--- config.mk ---
export PLATFORM = ihp-sg13g2
export DESIGN_NAME = sweep_sequencer
export DESIGN_NICKNAME = d
export VERILOG_FILES = /design/src/rtl/sweep_sequencer.sv
export SDC_FILE = /design/constraint.sdc
export NUM_CORES = 1
export LEC_CHECK = 0
export ABC_AREA = 1
export CORE_MARGIN = 24
export CORE_UTILIZATION = 55
export CTS_CLUSTER_SIZE = 8
export DETAILED_ROUTE_END_ITERATION = 10
export DONT_BUFFER_PORTS = 1
export PLACE_DENSITY = 0.82
export SETUP_SLACK_MARGIN = 0.02
export SYNTH_ARGS = -nofsm -noshare
export SYNTH_HDL_FRONTEND = slang
export SYNTH_SLANG_ARGS = --single-unit
export TNS_END_PERCENT = 1
--- constraint.sdc ---
create_clock -name clk -period 1.3 [get_ports clk]
set_input_delay 0.065 -clock clk [delete_from_list [all_inputs] [get_ports clk]]
set_output_delay 0.065 -clock clk [all_outputs]
set_load 0.05 [all_outputs]
--- src/rtl/sweep_sequencer.sv ---
// Sweep sequencer: loads a WIDTH x DEPTH grid row by row, then commits one external sweep per clock until convergence.
// Optional macro ITER_LIMIT_EN stops the sweep loop once MAX_ITER sweeps have been committed.
module sweep_sequencer #(
   parameter  int WIDTH    = 16,
   parameter  int DEPTH    = 16,
   parameter  int MAX_ITER = 256,
   localparam int CNT_W    = $clog2(WIDTH*DEPTH+1),
   localparam int ITER_W   = $clog2(WIDTH*DEPTH+2),
   localparam int ROW_W    = (DEPTH > 1) ? $clog2(DEPTH) : 1
) (
   input  logic                   clk,
   input  logic                   rst,
   input  logic                   start,
   input  logic                   row_valid,
   output logic                   row_ready,
   input  logic [WIDTH-1:0]       row_data,
   output logic [WIDTH*DEPTH-1:0] sweep_grid_o,
   input  logic [WIDTH*DEPTH-1:0] sweep_grid_i,
   input  logic [CNT_W-1:0]       sweep_removed_i,
   input  logic                   sweep_any_i,
   output logic                   busy,
   output logic                   done,
   output logic [CNT_W-1:0]       total_removed,
   output logic [ITER_W-1:0]      iterations,
   output logic                   limit_hit
);

   typedef enum logic [1:0] {
      IDLE  = 2'd0,
      LOAD  = 2'd1,
      SWEEP = 2'd2,
      DONE  = 2'd3
   } state_t;

   localparam logic [ITER_W-1:0] ITER_CEIL = ITER_W'(WIDTH*DEPTH+1);
   localparam logic [ROW_W-1:0]  LAST_ROW  = ROW_W'(DEPTH-1);

   state_t              state_r;
   logic [WIDTH*DEPTH-1:0] grid_r;
   logic [ROW_W-1:0]    row_cnt_r;
   logic [ITER_W-1:0]   iter_next_s;

   assign sweep_grid_o = grid_r;

   // Saturating sweep count so the counter can never wrap.
   always_comb begin
      iter_next_s = iterations;
      if (iterations != ITER_CEIL) begin
         iter_next_s = iterations + ITER_W'(1);
      end else begin
         iter_next_s = iterations;
      end
   end

   // Controller FSM with all outputs registered.
   always_ff @(posedge clk) begin
      if (rst) begin
         state_r       <= IDLE;
         grid_r        <= '0;
         row_cnt_r     <= '0;
         row_ready     <= 1'b0;
         busy          <= 1'b0;
         done          <= 1'b0;
         total_removed <= '0;
         iterations    <= '0;
         limit_hit     <= 1'b0;
      end else begin
         case (state_r)
            IDLE: begin
               done <= 1'b0;
               if (start) begin
                  state_r       <= LOAD;
                  row_ready     <= 1'b1;
                  busy          <= 1'b1;
                  row_cnt_r     <= '0;
                  total_removed <= '0;
                  iterations    <= '0;
                  limit_hit     <= 1'b0;
               end
            end
            LOAD: begin
               if (row_valid && row_ready) begin
                  for (int i = 0; i < DEPTH; i++) begin
                     if (row_cnt_r == ROW_W'(i)) begin
                        grid_r[i*WIDTH +: WIDTH] <= row_data;
                     end
                  end
                  // The counter is reloaded at the next start, so it just parks on the last row.
                  if (row_cnt_r == LAST_ROW) begin
                     state_r   <= SWEEP;
                     row_ready <= 1'b0;
                  end else begin
                     row_cnt_r <= row_cnt_r + ROW_W'(1);
                  end
               end
            end
            SWEEP: begin
               grid_r        <= sweep_grid_i;
               total_removed <= total_removed + sweep_removed_i;
               iterations    <= iter_next_s;
               if (!sweep_any_i) begin
                  state_r <= DONE;
                  done    <= 1'b1;
`ifdef ITER_LIMIT_EN
               end else if (32'(iter_next_s) == 32'(MAX_ITER)) begin
                  state_r   <= DONE;
                  done      <= 1'b1;
                  limit_hit <= 1'b1;
`endif
               end
            end
            DONE: begin
               done    <= 1'b0;
               busy    <= 1'b0;
               state_r <= IDLE;
            end
            default: begin
               state_r   <= IDLE;
               row_ready <= 1'b0;
               busy      <= 1'b0;
               done      <= 1'b0;
            end
         endcase
      end
   end

endmodule

==> flow_summary_export.csv, run 1 <==
group,metric,value,unit
timing,fin_skew,0.01281,ns
layout,diodes,0,
yosys,synth_common_cells,"o21ai_1, inv_1, a21oi_1",
critical_path,slowest_stage,"dfrbpq_2",
detailed_routing,antenna_left,0,
grt,grt_pass1_vias,15410,
power_and_ir_drop,p_comb_share,16.6,%
yosys,ys_warn_count,1,
timing,fmax,724.0,MHz
grt,antenna_found_initial,0,
detailed_routing,firstDrtPassIters,6,
critical_path,slowest_delay,0.21,ns
yosys,syn_area,26710,µm²
grt,grt_usage,17.14,%
yosys,synth_top_area_cell,"dfrbpq_1",
floorplan,start_util,56.27,%
layout,areaGrowthSynthToFinish,37.86,%
yosys,synth.distinct_cells,29,
run_status,violations,"negative hold slack, negative setup slack",
cts,numCtsBuffers,45,
layout,drive_above_1_share,11.84,%
yosys,avgSynthCellArea,13.91,µm²
timing,rsz0062_at_grt,"yes",
timing,fin_crit,1.381,ns
detailed_routing,wl_per_cell,39.38,µm
critical_path,path_delay_family,"buffers and inverters",
power_and_ir_drop,power_leakage,1032,nW
timing,finalSetupViolCount,20,
critical_path,critPathBufInv,7,
grt,grt-ovfl-total,0,
layout,layout.nets,2919,
cts,cts_buffer_depth,3,
placed_design,dp_hpwl,68730,µm
floorplan,io_pins,564,
detailed_routing,drc_errors,0,
min_path,hold_class,"input port to flip-flop",
yosys,yosysMostFrequentCell,"o21ai_1",
yosys,synth_top_cell_area_share,51.90,%
critical_path,crit_chain,"buf_8, inv_4, nor2_2, inv_4, buf_16, buf_16, buf_16, buf_16, o21ai_1, o21ai_1, a21oi_1",
power_and_ir_drop,peakVddDrop,16.62,mV
power_and_ir_drop,clkPwrFrac,26.7,%
floorplan,taps,0,
cts,cts_tree,"built",
cts,cts-root-buf,"buf_8",
timing,fin_hold_ws,-0.1882,ns
detailed_routing,wl,103800,µm
run,cap_violations,0,
detailed_routing,drt_iter0_drc,2194,
cts,clk_pin_slew,0.03,ns
floorplan,dieArea,72030,µm²
timing,layout_setup_ws,-0.08124,ns
yosys,synth_top_flop_cell,"dfrbpq_1",
critical_path,critPathCaptureType,"flip-flop",
timing,hold_violations,15,
grt,grt_max_degree,19,
critical_path,worstPathArrival,1.55,ns
cts,clk_latency,0.32,ns
power_and_ir_drop,power_switching,8.938,mW
layout,fin_area,36830,µm²
cts,htreeDepth,3,
power_and_ir_drop,seq_power_share,56.8,%
placed_design,gp_congestion,0.6536,
cts,clock-sinks,283,
power_and_ir_drop,internal_power,20.79,mW
timing,drv_fanout,0,
timing,slew_headroom,87.42,%
timing,final-max-slew-violation-count,0,
detailed_routing,vias,17640,
detailed_routing,drt-vias-per-instance,6.693,
floorplan,std_cell_rows,57,
yosys,ys_seq_area_share,51.90,%
floorplan,dieHeight,268.4,µm
critical_path,cpMostUsedCell,"buf_16",
yosys,synth_cells,1921,
timing,min_period_over_period,106.2,%
power_and_ir_drop,switching_share,30.07,%
run_status,outcome,"finished with violations",
floorplan,core,47470,µm²
floorplan,die_w,268.4,µm
yosys,synth-seq-cells,283,
grt,grt_pass1_wl,136000,µm
power_and_ir_drop,power_per_cell_area,807.2,nW/µm²
placed_design,post-place-ws,-0.1514,ns
layout,nFillCells,1669,
critical_path,critPathLaunchType,"flip-flop",
critical_path,worstSetupPathType,"flip-flop to flip-flop",
critical_path,required,1.47,ns
placed_design,placed_cell_area,30670,µm²
placed_design,portBuffers,0,
timing,worst_pin_slew,0.3154,ns
critical_path,path_max_fanout,8,
yosys,synth.top_cells.by_area,"dfrbpq_1, o21ai_1, inv_1",
flip-flops by register name, summed over array words and instances (netlist names):
name and flops:
total_removed 9, row_ready 1, state_r 2, row_cnt_r 4, sweep_grid_o 256, done 1
iterations 9, busy 1
kinds of logic (layout without fill, tap and decap cells):
kind of cell / Yosys count / count (layout) / synth area share [%]
AOI/OAI and AO/OA: 833 / 833 / 28.37
xor gates and xnor gates: 7 / 7 / 0.3804
buffers and inverters: 675 / 1108 / 15.47
DFF: 283 / 283 / 51.90
other: 2 / 284 / 0.05434
and+or+nand+nor: 121 / 121 / 3.817
metrics by stage:
| step | instances | TNS [ns] | power, mW | utilization [%] |
|---|---|---|---|---|
| final | 2636 | -0.6264 | 29.73 | 77.58 |
| after global routing | 2636 | -4.571 | 30.37 | 77.58 |
| after CTS | 2607 | -0.2106 | 28.63 | 75.35 |
| after detailed placement | 2374 | -11.24 | 20.55 | 64.61 |
| after global placement | 2367 | 0 | 20.35 | 64.51 |
| after floorplan | 2203 | -0.01841 | 18.62 | - |
routing by layer:
metal / wire length [µm] / track usage (%) / vias to the layer above
Metal5: 1084 / 0.1666 / -
Metal4: 14460 / 2.837 / 151
Metal3: 43330 / 25.95 / 1908
Metal2: 44920 / 41.50 / 8153
Metal1: - / - / 7430
worst paths after layout:
check                    start                end  slack [ns]  depth (start not counted)
hold / removal             rst   total_removed[1]       -0.19                          1
hold reg to reg   row_cnt_r[2]       row_cnt_r[2]        0.31                          2
setup / recovery    state_r[1]  sweep_grid_o[201]       -0.08                         11
setup reg to reg    state_r[1]  sweep_grid_o[201]       -0.08                         11
worst register-to-register path: stages (launching register included):
cell and delay, ns:
dfrbpq_2 0.21, buf_8 0.09, inv_4 0.02, nor2_2 0.08, inv_4 0.08, buf_16 0.10, buf_16 0.08, buf_16 0.07
buf_16 0.07, o21ai_1 0.17, o21ai_1 0.13, a21oi_1 0.12
what timing repair did:
action | 4_1_cts | 5_1_grt
hold endpoints to repair | 185 | 16
pin swaps | 7 | 59
hold buffers | 170 | 1
gates resized for setup | 46 | 143
setup endpoints to repair | 239 | 274
setup buffers | 13 | 31
area by class of cell:
cell class / count / area, µm² / area share (%)
Sequential cell: 283 / 13870 / 37.68
Multi-Input combinational cell: 961 / 8891 / 24.14
Timing Repair Buffer: 517 / 6958 / 18.90
Inverter: 541 / 2968 / 8.061
Clock buffer: 50 / 2072 / 5.627
Tie cell: 284 / 2061 / 5.597
power groups by stage:
stage | clock (mW) | combinational (mW) | sequential (mW)
6_report | 7.93 | 4.93 | 16.9
4_1_cts | 7.72 | 4.09 | 16.8
2_1_floorplan | 0 | 2.24 | 16.4
3_3_place_gp | 0 | 3.49 | 16.9
5_1_grt | 8.16 | 5.25 | 17.0
3_5_place_dp | 0 | 3.65 | 16.9
layout by cell type, fill, tap and decap left out, types with 3 or more instances in the layout:
master and count:
tiehi 283, nand2_1 36, nor3_1 11, nand3_1 5
inv_4 3, buf_2 60, xor2_1 6, a21oi_2 18
dlygate4sd3_1 171, nor2b_2 3, buf_16 45, inv_1 534
buf_1 165, buf_4 57, o21ai_1 544, nand2_2 41
a21oi_1 267, nor2_2 5, dfrbpq_2 6, nor2_1 13
buf_8 69, dfrbpq_1 277, inv_2 4
Power figures use the tool's default switching activity.
==> run 2, diff against run 1 <==
--- a/config.mk
+++ b/config.mk
@@ -6,12 +6,14 @@
 export NUM_CORES = 1
 export LEC_CHECK = 0
 export ABC_AREA = 1
+export CELL_PAD_IN_SITES_DETAIL_PLACEMENT = 2
+export CELL_PAD_IN_SITES_GLOBAL_PLACEMENT = 2
 export CORE_MARGIN = 24
-export CORE_UTILIZATION = 55
+export CORE_UTILIZATION = 34
 export CTS_CLUSTER_SIZE = 8
 export DETAILED_ROUTE_END_ITERATION = 10
 export DONT_BUFFER_PORTS = 1
-export PLACE_DENSITY = 0.82
+export PLACE_DENSITY = 0.85
 export SETUP_SLACK_MARGIN = 0.02
 export SYNTH_ARGS = -nofsm -noshare
 export SYNTH_HDL_FRONTEND = slang
==> flow_summary_export.csv, run 2 (synthesis gave the netlist of run 1 again) <==
group,metric,value,unit
critical_path,worstPathArrival,1.49,ns
min_path,hold_depth,3,
timing,drv_fanout,1,
layout,areaGrowthSynthToFinish,33.32,%
detailed_routing,wl_per_cell,42.87,µm
run_status,outcome,"finished with violations",
layout,nFillCells,5033,
timing,min_period_over_period,103.5,%
layout,multi_input_area,8881,µm²
detailed_routing,antenna_left,0,
placed_design,gp_congestion,0.6287,
timing,fin_skew,0.005724,ns
floorplan,taps,0,
critical_path,critPathLaunchType,"flip-flop",
layout,regArea,13870,µm²
critical_path,required,1.45,ns
timing,fin_hold_ws,0.03240,ns
timing,fin_crit,1.345,ns
layout,largest_reg_flops,256,
floorplan,dieHeight,328.3,µm
layout,fin_area,35610,µm²
cts,htreeDepth,3,
timing,hold_violations,0,
timing,rsz0062_at_grt,"yes",
cts,cts_buffer_depth,3,
grt,grt-ovfl-total,0,
grt,antenna_found_initial,0,
timing,layout_setup_ws,-0.04510,ns
floorplan,die_w,328.3,µm
critical_path,critPathCaptureType,"flip-flop",
run_status,violations,"max-fanout violations, negative setup slack",
grt,grt_pass1_vias,15770,
detailed_routing,drt-vias-per-instance,6.052,
cts,numCtsBuffers,45,
cts,clk_latency,0.27,ns
detailed_routing,wl,107400,µm
layout,final_common_cell,"o21ai_1",
critical_path,r2r_cells,11,
cts,cts-root-buf,"buf_16",
grt,grt_pass1_wl,145500,µm
floorplan,std_cell_rows,73,
layout,final_cell_mix,"o21ai_1, inv_1, tiehi",
power_and_ir_drop,fin_total_pwr,30.28,mW
detailed_routing,vias,15170,
power_and_ir_drop,power_per_cell_area,850.2,nW/µm²
floorplan,dieArea,107800,µm²
layout,layout.nets,2789,
detailed_routing,drt_iter0_drc,1002,
timing,worst_pin_slew,0.4081,ns
floorplan,start_util,34.59,%
placed_design,placed_cell_area,31590,µm²
power_and_ir_drop,power_leakage,2793,nW
placed_design,dp_hpwl,82920,µm
floorplan,io_pins,564,
power_and_ir_drop,peakVddDrop,14.41,mV
min_path,hold_class,"input port to flip-flop",
cts,clk_pin_slew,0.03,ns
layout,drive_above_1_share,13.21,%
critical_path,path_max_fanout,8,
run,cap_violations,0,
timing,tns,-0.05564,ns
cts,clock-sinks,283,
timing,fmax,743.4,MHz
timing,finalSetupViolCount,3,
placed_design,post-place-ws,-0.1541,ns
detailed_routing,drc_errors,0,
placed_design,portBuffers,0,
cts,cts_tree,"built",
layout,diodes,0,
grt,grt_max_degree,19,
critical_path,worstSetupPathType,"flip-flop to flip-flop",
timing,final-max-slew-violation-count,0,
detailed_routing,firstDrtPassIters,4,
grt,grt_usage,12.45,%
timing,slew_headroom,83.72,%
floorplan,core,77220,µm²
-- run 2: cell types whose count changed in the layout (fill, tap and decap cells not counted), moves of 3 or more --
cell | previous run | this run
buf_16 | 45 | 58
buf_4 | 57 | 66
buf_8 | 69 | 84
a21oi_1 | 267 | 270
a21oi_2 | 18 | 15
buf_1 | 165 | 127
buf_2 | 60 | 45
dlygate4sd3_1 | 171 | 57
-- run 2: critical path, stage by stage, from the launching register on --
cell	delay, ns
dfrbpq_2	0.22
nand2_2	0.05
nor2b_2	0.13
inv_2	0.05
nor2_2	0.11
buf_8	0.12
buf_1	0.07
nand2_2	0.05
buf_8	0.10
buf_16	0.08
o21ai_1	0.15
a21oi_2	0.08
-- run 2: metal layers --
metal   routed length [µm]  up-vias  share of wire, %  track usage [%]
Metal1                   -     7179                 -                -
Metal2               55590     7526                52            30.25
Metal3               47490      449                44            19.93
Metal4                4200       13               3.9           0.7197
Metal5                 146        -              0.14                0
-- run 2: repair_timing --
item                                    4_1_cts  5_1_grt
pin swaps                                     6       47
hold buffers                                 55        2
endpoints found under the setup margin      265      268
setup buffers                                 3       12
hold endpoints to repair                     70       15
resized for setup                            29       91
-- run 2: power breakdown --
group	total, mW	switching [mW]	internal (mW)
sequential	16.9	3.19	13.7
combinational	4.84	2.82	2.02
clock	8.54	2.94	5.60
total	30.3	8.95	21.3
-- run 2: area by class of cell --
type,instances,share of cell area (%)
Timing Repair Buffer,387,15.62
Tie cell,284,5.788
Sequential cell,283,38.95
Clock buffer,50,6.368
Multi-Input combinational cell,961,24.94
Inverter,541,8.330
-- run 2: worst paths after layout --
check | from | end | slack, ns
worst min-delay path | rst | iterations[6] | 0.03
worst max-delay path | state_r[0] | sweep_grid_o[17] | -0.05
worst max register to register | state_r[0] | sweep_grid_o[17] | -0.05
worst min register to register | row_cnt_r[0] | row_cnt_r[0] | 0.32
-- run 2: through the flow --
| step | utilization (%) | instances |
|---|---|---|
| 2_1_floorplan | - | 2203 |
| 5_1_grt | 46.12 | 2506 |
| 6_report | 46.12 | 2506 |
| 3_3_place_gp | 40.91 | 2384 |
| 4_1_cts | 45.20 | 2493 |
| 3_5_place_dp | 40.92 | 2385 |
